## src/rtl/call_stack.sv

```systemverilog
// Return-address stack for a subroutine-capable controller.
// Top of stack is read combinationally; every request completes at the sampling edge.
module call_stack #(
  parameter int unsigned DEPTH = 8,
  parameter int unsigned WIDTH = 12,
  localparam int unsigned AW = $clog2(DEPTH),
  localparam int unsigned PW = AW + 1
) (
  input  logic             clk,
  input  logic             rst,
  input  logic             stack_push,
  input  logic             stack_pop,
  input  logic [WIDTH-1:0] data_in,
  output logic [WIDTH-1:0] data_out,
  output logic [PW-1:0]    count,
  output logic             empty,
  output logic             full,
  output logic             stack_overflow,
  output logic             stack_underflow
);

  localparam logic [PW-1:0] SpOne  = PW'(1);
  localparam logic [PW-1:0] SpFull = PW'(DEPTH);

  logic [WIDTH-1:0] r_mem [DEPTH];
  logic [PW-1:0]    r_sp;
  logic             r_ovf;
  logic             r_unf;

  logic             w_empty;
  logic             w_full;
  logic [AW-1:0]    w_top_idx;
  logic [AW-1:0]    w_wr_idx;

  assign w_empty   = (r_sp == '0);
  assign w_full    = (r_sp == SpFull);
  // Low bits wrap to DEPTH-1 when sp == DEPTH, which is exactly the top slot.
  assign w_top_idx = r_sp[AW-1:0] - AW'(1);
  assign w_wr_idx  = r_sp[AW-1:0];

  assign data_out        = w_empty ? '0 : r_mem[w_top_idx];
  assign count           = r_sp;
  assign empty           = w_empty;
  assign full            = w_full;
  assign stack_overflow  = r_ovf;
  assign stack_underflow = r_unf;

  always_ff @(posedge clk) begin
    if (rst) begin
      r_sp  <= '0;
      r_ovf <= 1'b0;
      r_unf <= 1'b0;
      for (int i = 0; i < int'(DEPTH); i++) begin
        r_mem[i] <= '0;
      end
    end else if (stack_push && stack_pop) begin
      if (w_empty) begin
        r_mem[0] <= data_in;
        r_sp     <= SpOne;
      end else begin
        r_mem[w_top_idx] <= data_in;
      end
    end else if (stack_push) begin
      if (w_full) begin
        r_ovf <= 1'b1;
      end else begin
        r_mem[w_wr_idx] <= data_in;
        r_sp            <= r_sp + SpOne;
      end
    end else if (stack_pop) begin
      if (w_empty) begin
        r_unf <= 1'b1;
      end else begin
        r_sp <= r_sp - SpOne;
      end
    end
  end

endmodule

```

## config.mk

```make
export PLATFORM = ihp-sg13g2
export DESIGN_NAME = call_stack
export DESIGN_NICKNAME = d
export VERILOG_FILES = /design/src/rtl/call_stack.sv
export SDC_FILE = /design/constraint.sdc
export NUM_CORES = 1
export LEC_CHECK = 0
export BUFFER_PORTS_ARGS = -buffer_cell sg13g2_buf_2
export CAP_MARGIN = 10
export CORE_MARGIN = 35
export CORE_UTILIZATION = 35
export CTS_BUF_LIST = sg13g2_buf_8
export CTS_CLUSTER_DIAMETER = 80
export DETAILED_ROUTE_END_ITERATION = 10
export PLACE_DENSITY_LB_ADDON = 0.05
export SYNTH_ARGS = -nofsm -noshare
export SYNTH_HDL_FRONTEND = slang
export SYNTH_SLANG_ARGS = --single-unit
```

## constraint.sdc

```tcl
create_clock -name clk -period 1.65 [get_ports clk]
set_input_delay 0.495 -clock clk [delete_from_list [all_inputs] [get_ports clk]]
set_output_delay 0.495 -clock clk [all_outputs]
set_load 0.02 [all_outputs]
```

* After elaboration in Yosys (flattened, before gate mapping)
Memory sizes are Yosys's and may differ from the RTL's.
Index checks and enable logic that the tools add are counted.
** Word-level totals
- Register bits :: 6
- Latch bits :: 0
- Memory bits (writable) :: 96
- Bits in read-only memories :: 0
- Bits of input ports :: 16
- Output and inout bits :: 20
- Logic and storage cells :: 51
- Memories kept :: 1
** Memories
- r_mem :: words 8, bits a word 12, rd ports 1, clocked after Yosys merged registers in 0, write ports 8, line 25 : logic [WIDTH-1:0] r_mem [DEPTH];
** Cells by class
- Add/sub/neg operators :: 3
- Multipliers :: 0
- Divide/modulo/power cells :: 0
- Magnitude comparators :: 0
- Eq/ne operators :: 4
- Shifts and indexed selects :: 0
- Multiplexer cells :: 29
- Bitwise operators :: 3
- Reduce and logical (&&, ||, !) cells :: 8
** Operators with widths (count)
- $mux W12 :: 4
- $mux W4 :: 6
- $reduce_or A12 Y1 :: 2
- $mux W1 :: 17
- $reduce_and A4 Y1 :: 2
- $mux W3 :: 2
- $ne A3 B2 Y1 const B :: 2
- $add A4 B1 Y4 const B :: 1
- $eq A4 B4 Y1 const B :: 1
- $logic_not A4 Y1 :: 1
- $sub A4 B1 Y4 const B :: 1
- $reduce_and A3 Y1 :: 1
- $reduce_bool A3 Y1 :: 1
- $sub A3 B1 Y3 const B :: 1
- $ne A2 B2 Y1 const B :: 1
- $not A1 Y1 :: 2
- $logic_and A1 B1 Y1 :: 1
- $or A1 B1 Y1 :: 1

* Depth between registers and ports, before layout
Gate-level depths: netlist of run 1.
- Word-level depth :: 8
- Gate-level depth with buffers :: 7
- Mapped depth without buffers :: 4

* Worst setup path after synthesis of run 1
No wires, ideal clock.
- Path type :: flip-flop to output port
- Start :: register r_sp[0] (netlist: count[0])
- End :: output port data_out[1]
- Arrival time :: 1038 ps
- Data required time :: 1155 ps
- Setup slack :: 117 ps
- Cell stages (with the launch flop) :: 6
- Cells stage by stage :: dfrbpq_1 -> buf_8 -> buf_4 -> buf_2 -> mux4_1 -> mux2_1
** Between the ends
- Word-level cells in the longest chain between the ends :: 3
** Ends and longest elaborated chain
- start: declaration :: line 26 : logic [PW-1:0] r_sp;
- start signal: assignment :: line 59 : r_sp <= SpOne;
- start signal: assignment :: line 68 : r_sp <= r_sp + SpOne;
- start signal: assignment :: line 74 : r_sp <= r_sp - SpOne;
- $sub A3 B1 Y3 :: line 38 : assign w_top_idx = r_sp[AW-1:0] - AW'(1);
- $mem_v2 Z8 W12
- $mux W12 (*) :: line 41 : assign data_out = w_empty ? '0 : r_mem[w_top_idx];
- end: declaration :: line 14 : output logic [WIDTH-1:0] data_out,
Mark *: on every way between the ends. The rest lies on a longest branch, timed or not.

* Worst setup path after layout of run 1
- Start :: register r_sp[1] (netlist: count[1])
- End :: output port data_out[6]
Same word-level chain as after synthesis.

==> results by group, run 1 <==
Clock network
  • CTS tree: built
  • Maximum root-to-sink buffer count: 2
  • Cts hold-fix bufs: 0
  • CTS Buf Count: 17
  • Clk sinks: 102
  • Reg clk slew, reported paths: about 30 ps
  • Htree depth: 4
  • Later-pin clock latency in the skew report: 240 ps
  • CTS root buf: buf_8

Min path
  • Min-delay worst type: reg2reg
  • Hold path depth: 2
  • WHS Endpoint: stack_underflow
  • Hold Crit Start: stack_underflow

Finish
  • Sequential cell area: 5000 sq um
  • Fillers: 1718
  • Area of the multi-input gates: 4390 sq um
  • Nets: 710
  • Area grow syn2layout: 18.6%
  • # diodes: 0
  • Share of cells above drive strength 1: 16.2%

Floorplanning
  • Std cell rows: 44
  • Tap Count: 0
  • Core ar.: 28200 sq um
  • Initial Util: between 30 and 40%
  • Die Y: 240 um
  • Die Width: 240 um
  • Die ar.: between 50000 and 60000 sq um
  • I/O pin total: 36

Placed design
  • Final weighted congestion in routability-driven placement: 0.495
  • PortBufs: 35
  • Pre-CTS setup slack: around 100 ps
  • Final HPWL DP: 15400 um

STA
  • Part of the cycle the worst path needs: 101%
  • Post-layout minimum cycle time: 1660 ps
  • Final Hold Vio Count: 0
  • Slew of the pin with the lowest slew margin: 322 ps
  • Slew HR: 87.2%
  • RSZ-0062 raised after global routing: yes
  • Final setup vio count: 2
  • Hold slack: 284 ps
  • Max-fanout violation count: 1
  • Final Max Tran Viols: 0
  • Clock skew: around 5 ps
  • Achievable clock frequency: roughly 600 MHz
  • Setup slack after layout: -10.4 ps

Yosys
  • Synth Flop Type: dfrbpq_1
  • Synth area leaders: dfrbpq_1 49%, mux2_1 15%, nor2b_1 6.7%
  • Post-synth top cells: 102 x dfrbpq_1, 86 x mux2_1, 75 x nor2b_1
  • Cells after synthesis: slightly above 500
  • Synth Warn #: 1
  • Post-synth cell types: 34
  • Area share of the largest cell type after synthesis: 49.5%
  • Syn Area/Cell: a little under 20 sq um
  • Leading area contributor after synthesis: dfrbpq_1
  • Top-count cell post-synth: dfrbpq_1
  • Cell Area, Synth: 10100 sq um
  • Seq/Total Area, Yosys: 49.5%
  • Post-synthesis register bit count: 102

Run status
  • Status: finished with violations
  • Violated checks: fanout limit, setup timing

Setup path
  • Cells on worst reg2reg path: 10
  • Critical-path maximum fanout: 6
  • Slowest CP cell: mux4_1
  • Cell mode on critical path: buf_8
  • CP top delay family: multiplexers
  • RR Startpoint: count[1]
  • Buf/Inv on CP: 3
  • Worst Setup End Kind: output port
  • WS Path Type: reg2out
  • Delay of the slowest critical-path stage: 270 ps
  • Arrival time of the worst setup path: 1170 ps
  • Req. time, crit path: 1150 ps
  • FF-to-FF End: r_mem[0][8]
  • CP Launch Type: flop
  • Critical-path cell list: buf_8 > buf_2 > mux4_1 > mux2_2 > buf_8
  • R2R setup slack: 240 ps

Power
  • Worst VDD drop: 6.72 mV
  • Clock power frac: about a quarter
  • Switching part of the total: 17.2%
  • Sequential fraction of design power: between 60 and 70%
  • Net Sw Power: 0.910 mW
  • Total internal power: 4.38 mW
  • PD cells: 442 nW/um^2
  • P_leak: around 1100 nW
  • Pwr Total: 5.30 mW
  • Combinational share of power: 8.8%

Detailed routing
  • Routed Antenna Nets: 0
  • Router iterations before antenna repair: 4
  • WL per Instance: 29.6 um
  • Average via count per standard cell: around 5.6
  • Routed via count: a little under 4000
  • # DRC: 0
  • Initial DRC count: between 150 and 200
  • Final wirelength: 20800 um

Flow run
  • Max-Cap Viols: 0

Global route
  • GRT overflow: 0
  • First-pass GRT wire length: 31200 um
  • Tot GR Track Use: just under 5%
  • Initial antenna violation count: 0
  • Largest net degree at the start of global routing: 17
  • Vias in the first global route: 4294
-- registers in the layout, summed over array words and instances, names as in the netlist --
register	count
r_mem	96
count	4
stack_underflow	1
stack_overflow	1
-- layer usage --
metal / vias to the layer above / global-route usage, % / routed length, um
Metal2: 1767 / 11.3 / 10800
Metal4: 0 / 0 / 62
Metal3: 24 / 8.43 / 9940
Metal1: 2130 / - / -
Metal5: - / 0 / 0
-- how the worst max path moves through the flow --
| stage | startpoint | end | cells after the start |
|---|---|---|---|
| after floorplan | count[0] | data_out[1] | 5 |
| after global placement | stack_pop | r_mem[1][3] | 7 |
| after detailed placement | stack_pop | r_mem[1][3] | 7 |
| after CTS | count[1] | data_out[10] | 5 |
| after global routing | count[1] | data_out[3] | 7 |
| final | count[1] | data_out[6] | 5 |
-- final cells by class --
class                   count  share of cell area [%]
clock inverters            10                   0.454
inverters                  17                   0.788
tie cells                 102                    6.18
clock buffers              17                    3.35
flip-flops and latches    102                    41.7
repair buffers            113                    10.8
multi-input cells         341                    36.7
-- worst register-to-register path, stage by stage (launching register included) --
cell and delay, ps:
dfrbpq_2 190, buf_8 90, buf_8 80, buf_2 120, nor4_2 170, buf_1 130
a21oi_1 70, o21ai_1 60, buf_4 140, buf_2 150, o21ai_1 80
-- what timing repair did --
item,4_1_cts,5_1_grt
cloned,0,0
setup endpoints to repair,12,14
resized for setup,27,7
setup buffers,5,2
pin swaps,4,8
-- stage by stage --
step | TNS, ps | util, % | instances | area [sq um]
after floorplan | 0 | - | 615 | 10800
after global placement | 0 | 39.8 | 668 | 11200
after detailed placement | 0 | 39.8 | 668 | 11200
after CTS | -169 | 42.3 | 700 | 11900
after global routing | -935 | 42.5 | 702 | 12000
final | -17.8 | 42.5 | 702 | 12000
-- placed cells by master, fill, tap and decap left out, drive strengths merged, types with 15 or more instances in the layout --
master  netlist  layout
o21ai        40      40
mux2         86      86
dfrbpq      102     102
nand2b       26      26
nand2        17      17
tiehi         1     102
a21oi        21      21
inv          17      27
nor2b        78      78
nand3        15      15
buf          53     130
-- power groups by stage --
stage / combinational [mW] / clock (mW) / sequential (mW)
2_1_floorplan: 0.302 / 0 / 3.44
3_3_place_gp: 0.432 / 0 / 3.45
3_5_place_dp: 0.432 / 0 / 3.45
4_1_cts: 0.465 / 1.46 / 3.41
5_1_grt: 0.515 / 1.55 / 3.42
6_report: 0.468 / 1.41 / 3.42
-- cells by family after synthesis --
group,share of synthesized area [%]
xor+xnor,0.287
buf+inv,7.15
simple gates,15.2
flops,49.5
mux,20.0
other cells,0.0719
compound gates,7.87
No activity file was read; power rests on OpenSTA's default activity.
==> run 2, diff against run 1 <==
- ABC_AREA: default -> 1
- CELL_PAD_IN_SITES_DETAIL_PLACEMENT: default -> 0
- CELL_PAD_IN_SITES_GLOBAL_PLACEMENT: default -> 1
==> results by group, run 2 <==
Floorplanning
  • Die Y: 238 um
  • Initial Util: 36.2%
  • Tap Count: 0
  • Core ar.: 27200 sq um
  • Std cell rows: 43
  • I/O pin total: 36
  • Die Width: 238 um
  • Die ar.: 56400 sq um

Setup path
  • CP Launch Type: flop
  • WS Path Type: reg2out
  • RR Startpoint: count[0]
  • R2R setup slack: 60 ps
  • Cells on worst reg2reg path: 17
  • Req. time, crit path: between 1000 and 1500 ps
  • Worst Setup End Kind: output port
  • FF-to-FF End: count[0]
  • Arrival time of the worst setup path: approximately 1300 ps
  • CP startpoint: count[0]
  • Critical-path maximum fanout: 5
  • Crit path capture: data_out[3]

Detailed routing
  • Detailed-routed wire length on Metal3: 11100 um
  • Average via count per standard cell: 5.57
  • Router iterations before antenna repair: 5
  • # DRC: 0
  • Routed Antenna Nets: 0
  • WL Metal4: 577 um
  • Final wirelength: 24000 um
  • Routed via count: 5097
  • WL per Instance: 26.2 um
  • Wl on Metal2: 12300 um
  • Initial DRC count: about 190

STA
  • Setup tns final: -1040 ps
  • Slew of the pin with the lowest slew margin: 325 ps
  • Final Max Tran Viols: 0
  • Slew HR: 87.0%
  • Achievable clock frequency: 563 MHz
  • Final setup vio count: 12
  • Clock skew: around 3.7 ps
  • Max-fanout violation count: 1
  • Setup slack after layout: -126 ps
  • RSZ-0062 raised after global routing: yes
  • Part of the cycle the worst path needs: 108%
  • Post-layout minimum cycle time: 1780 ps
  • Final Hold Vio Count: 0

Placed design
  • Area after DPL: 11400 sq um
  • PortBufs: 35
  • Final HPWL DP: 18600 um
  • Final weighted congestion in routability-driven placement: 0.500
  • Pre-CTS setup slack: -65.4 ps

Finish
  • Commonest cells after routing, fill and taps aside: 224 x nand2_1, 111 x nand3_1, 102 x tiehi, 99 x dfrbpq_1, 72 x buf_1
  • Commonest non-fill, non-tap cell in the layout: nand2_1
  • Share of cells above drive strength 1: 19.2%
  • Area grow syn2layout: 29.8%
  • Final Cell Area: ~13000 sq um
  • Largest register by flop count: r_mem
  • Nets: slightly above 900
  • Max reg flops: 96
  • # diodes: 0

Global route
  • Tot GR Track Use: 5.74%
  • First-pass GRT wire length: 35800 um
  • GRT overflow: 0
  • Largest net degree at the start of global routing: 17
  • Vias in the first global route: ~5100
  • Initial antenna violation count: 0

Power
  • Total internal power: between 5 and 6 mW
  • Clock power frac: 20.9%
  • P_leak: 965 nW
  • Worst VDD drop: approximately 11 mV
  • PD cells: ~530 nW/um^2
  • Pwr Total: roughly 6.7 mW
  • Sequential fraction of design power: 54.4%
  • Net Sw Power: approximately 1.6 mW
  • Combinational share of power: between 20% and 30%
  • Switching part of the total: 23.8%

Min path
  • Min-delay worst type: reg2reg

Yosys
  • Synth Flop Type: dfrbpq_1
  • Area share of the largest cell type after synthesis: 50.9%
  • Top-count cell post-synth: nand2_1
  • Synth area leaders: dfrbpq_1 51%, nand2_1 18%, nand3_1 10%
  • Cell Area, Synth: 9820 sq um
  • Cells after synthesis: 672
  • Syn Area/Cell: 14.6 sq um
  • Post-synthesis register bit count: 102
  • Leading area contributor after synthesis: dfrbpq_1
  • Synth Warn #: 1
  • Seq/Total Area, Yosys: 50.9%
  • Post-synth top cells: 237 x nand2_1, 111 x nand3_1, 102 x dfrbpq_1
  • Post-synth cell types: 25

Clock network
  • Later-pin clock latency in the skew report: about 240 ps
  • Reg clk slew, reported paths: 30 ps
  • Htree depth: 4
  • CTS root buf: buf_8
  • Clk sinks: 102
  • Maximum root-to-sink buffer count: 2
  • CTS tree: built
  • CTS Buf Count: 17
  • Cts hold-fix bufs: 0

Flow run
  • Max-Cap Viols: 0

Run status
  • Violated checks: fanout limit, setup timing
  • Status: finished with violations
run 2: changes by cell type after synthesis, moves of 9 or more:
| cell | delta |
|---|---|
| a221oi_1 | -9 |
| a22oi_1 | +32 |
| buf_1 | +12 |
| inv_1 | +9 |
| mux2_1 | -86 |
| mux4_1 | -12 |
| nand2_1 | +228 |
| nand2b_1 | -14 |
| nand3_1 | +96 |
| nor2_1 | +11 |
| nor2b_1 | -73 |
| o21ai_1 | -16 |
run 2: timing repair:
item,in CTS,in global routing
setup buffers,20,18
gates resized for setup,46,58
endpoints found under the hold margin,0,0
pin swaps,13,29
endpoints found under the setup margin,13,114
run 2: area by class of cell:
class | instances | area (sq um)
multi-input combinational | 482 | 4140
sequential | 102 | 5000
fill | 1673 | 14400
clock buffer | 17 | 401
inverter | 33 | 254
timing repair buffer | 169 | 2150
tie | 102 | 740
clock inverter | 10 | 54.4
run 2: kinds of logic (layout without fill, tap and decap cells):
kind of cell	after synthesis	count (layout)	share of synthesized area [%]
xor gates and xnor gates	1	1	0.148
DFF	102	102	50.9
buffers and inverters	87	229	7.83
AOI/OAI and AO/OA	75	75	7.84
other	1	102	0.0739
and+or+nand+nor	406	406	33.2
run 2: metal layers:
metal / vias up / global-route usage (%) / part of all wire (%)
Metal1: 2663 / - / -
Metal2: 2323 / 13.6 / 51
Metal3: 111 / 9.76 / 46
Metal4: 0 / 0 / 2.4
Metal5: - / 0 / 0
run 2: worst min path at each step:
stage | end | depth (start not counted) | slack (ps) | from
CTS | r_mem[6][5] | 2 | 290 | r_mem[6][5]
detailed placement | r_mem[6][5] | 2 | 280 | r_mem[6][5]
global route | r_mem[4][10] | 2 | 300 | r_mem[4][10]
global placement | r_mem[6][10] | 2 | 280 | r_mem[6][10]
floorplan | r_mem[7][10] | 2 | 270 | r_mem[7][10]
finish | r_mem[5][8] | 2 | 290 | r_mem[5][8]
run 2: power groups by stage:
stage	registers [mW]	clock network, mW	logic [mW]
final	3.66	1.41	1.66
after global routing	3.67	1.55	1.82
after CTS	3.66	1.45	1.47
after detailed placement	3.69	0	1.26
after global placement	3.69	0	1.25
after floorplan	3.67	0	0.720
run 2: metrics by stage:
stage | hold slack [ps] | instances | utilization, %
after CTS | 293 | 903 | 45.0
after global placement | 279 | 856 | 41.9
after detailed placement | 283 | 856 | 41.9
final | 290 | 915 | 47.0
after floorplan | 267 | 773 | -
after global routing | 302 | 915 | 47.0
run 2: critical path, stage by stage (launching register included):
cell	delay, ps
dfrbpq_2	210
nor2_2	70
buf_8	90
inv_4	30
nand2_2	40
nand2_2	100
buf_8	110
and2_1	70
a221oi_1	160
buf_2	160
==> run 3, diff against run 2 <==
==> constraint.sdc (replaced) <==
create_clock -name clk -period 1.65 [get_ports clk]
set_input_delay 0.0825 -clock clk [delete_from_list [all_inputs] [get_ports clk]]
set_output_delay 0.0825 -clock clk [all_outputs]
set_load 0.02 [all_outputs]
==> results by group, run 3 (synthesis gave the netlist of run 2 again) <==
Detailed routing
  • Average via count per standard cell: about 5.6
  • Routed via count: 4810
  • Routed Antenna Nets: 0
  • Initial DRC count: 240
  • Final wirelength: 24600 um
  • WL per Instance: 28.8 um
  • # DRC: 0
  • Router iterations before antenna repair: 4

STA
  • Achievable clock frequency: 654 MHz
  • Slew HR: about nine tenths
  • Clock skew: around 2.6 ps
  • Slew of the pin with the lowest slew margin: around 230 ps
  • RSZ-0062 raised after global routing: yes
  • Setup slack after layout: approximately 120 ps
  • Final Hold Vio Count: 0
  • Final setup vio count: 0
  • Setup tns final: 0 ps
  • Part of the cycle the worst path needs: 92.6%
  • Hold slack: 64.3 ps
  • Post-layout minimum cycle time: approximately 1500 ps
  • Final Max Tran Viols: 0
  • Max-fanout violation count: 1

Global route
  • First-pass GRT wire length: 36500 um
  • Vias in the first global route: 4997
  • Largest net degree at the start of global routing: 17
  • Tot GR Track Use: roughly 5.9%
  • GRT overflow: 0
  • Initial antenna violation count: 0

Clock network
  • Reg clk slew, reported paths: roughly 30 ps
  • Maximum root-to-sink buffer count: 2
  • CTS root buf: buf_8
  • Later-pin clock latency in the skew report: 240 ps
  • Htree depth: 4
  • CTS tree: built
  • Clk sinks: 102
  • CTS Buf Count: 17

Setup path
  • Critical-path maximum fanout: 8
  • Req. time, crit path: 1770 ps
  • WS Path Type: reg2reg
  • RR Startpoint: count[1]
  • CP Launch Type: flop
  • Worst Setup End Kind: flop
  • CP startpoint: count[1]
  • Arrival time of the worst setup path: 1650 ps

Floorplanning
  • I/O pin total: 36
  • Die Width: approximately 240 um
  • Tap Count: 0
  • Initial Util: 36.2%
  • Core ar.: 27200 sq um
  • Die ar.: 56400 sq um
  • Std cell rows: 43
  • Die Y: 238 um

Placed design
  • PortBufs: 35
  • Cell total after placement: 819
  • Final HPWL DP: between 15000 and 20000 um
  • Pre-CTS setup slack: 83.0 ps
  • Area after DPL: 10800 sq um
  • Final weighted congestion in routability-driven placement: 0.497

Finish
  • Share of cells above drive strength 1: about an eighth
  • Largest register by flop count: r_mem
  • # diodes: 0
  • Max reg flops: between 90 and 100
  • Final Cell Area: between 10000 and 15000 sq um
  • Commonest cells after routing, fill and taps aside: 236 x nand2_1, 111 x nand3_1, 102 x dfrbpq_1, 102 x tiehi, 54 x buf_2
  • Post-Layout Cell Count: 854
  • Commonest non-fill, non-tap cell in the layout: nand2_1
  • Fillers: between 1500 and 2000
  • Area grow syn2layout: 15.9%
  • Final design utilization: between 40% and 50%
  • Nets: about 860

Min path
  • Min-delay worst type: in2reg
  • Hold Crit Start: stack_pop

Run status
  • Violated checks: fanout limit
  • Status: finished with violations

Power
  • P_leak: 1000 nW
  • Pwr Total: 6.27 mW
  • Worst VDD drop: 12.9 mV
  • PD cells: between 500 and 600 nW/um^2

Flow run
  • Max-Cap Viols: 0
[run 3: cell count changes in the layout (fill, tap and decap cells not counted), sizes merged]
cell / change
buf: -61
[run 3: worst max-delay path, stage by stage (launching register included)]
cell and delay (ps):
dfrbpq_1 210, nor2_2 160, nand3_1 120, buf_4 100, nand3_1 60, nand2_1 80
nor2_2 150, nand2_2 160, nand2_2 90, buf_2 160, nand2_1 80, nand2_1 40
[run 3: repair_timing]
| item | 4_1_cts | 5_1_grt |
|---|---|---|
| resized for setup | 6 | 17 |
| setup buffers | 0 | 8 |
| setup endpoints to repair | 12 | 73 |
| pin swaps | 0 | 5 |
| hold buffers | 0 | 0 |
[run 3: layer usage]
metal / up-vias / wire [um] / GRT usage [%]
Metal4: 0 / 499 / 0.0699
Metal3: 66 / 11200 / 9.63
Metal1: 2538 / - / -
Metal2: 2206 / 12900 / 14.3
Metal5: - / 0 / 0
[run 3: report_power, final]
group / internal (mW) / switching (mW)
logic: 0.381 / 0.817
registers: 3.58 / 0.0697
clock network: 0.770 / 0.643
total: 4.74 / 1.53
[run 3: layout make-up]
cell class                 instances  area, sq um  area share [%]
sequential                       102         5000            43.9
multi-input combinational        482         4070            35.7
timing repair buffer             108          911            8.00
tie                              102          740            6.50
clock buffer                      17          401            3.52
inverter                          33          212            1.86
clock inverter                    10         54.4           0.478
[run 3: final timing paths]
path                endpoint  slack (ps)  cells past startpoint
min          stack_underflow          60                      3
max reg2reg      r_mem[0][4]         120                     11
min reg2reg     r_mem[5][10]         290                      2
max              r_mem[0][4]         120                     11
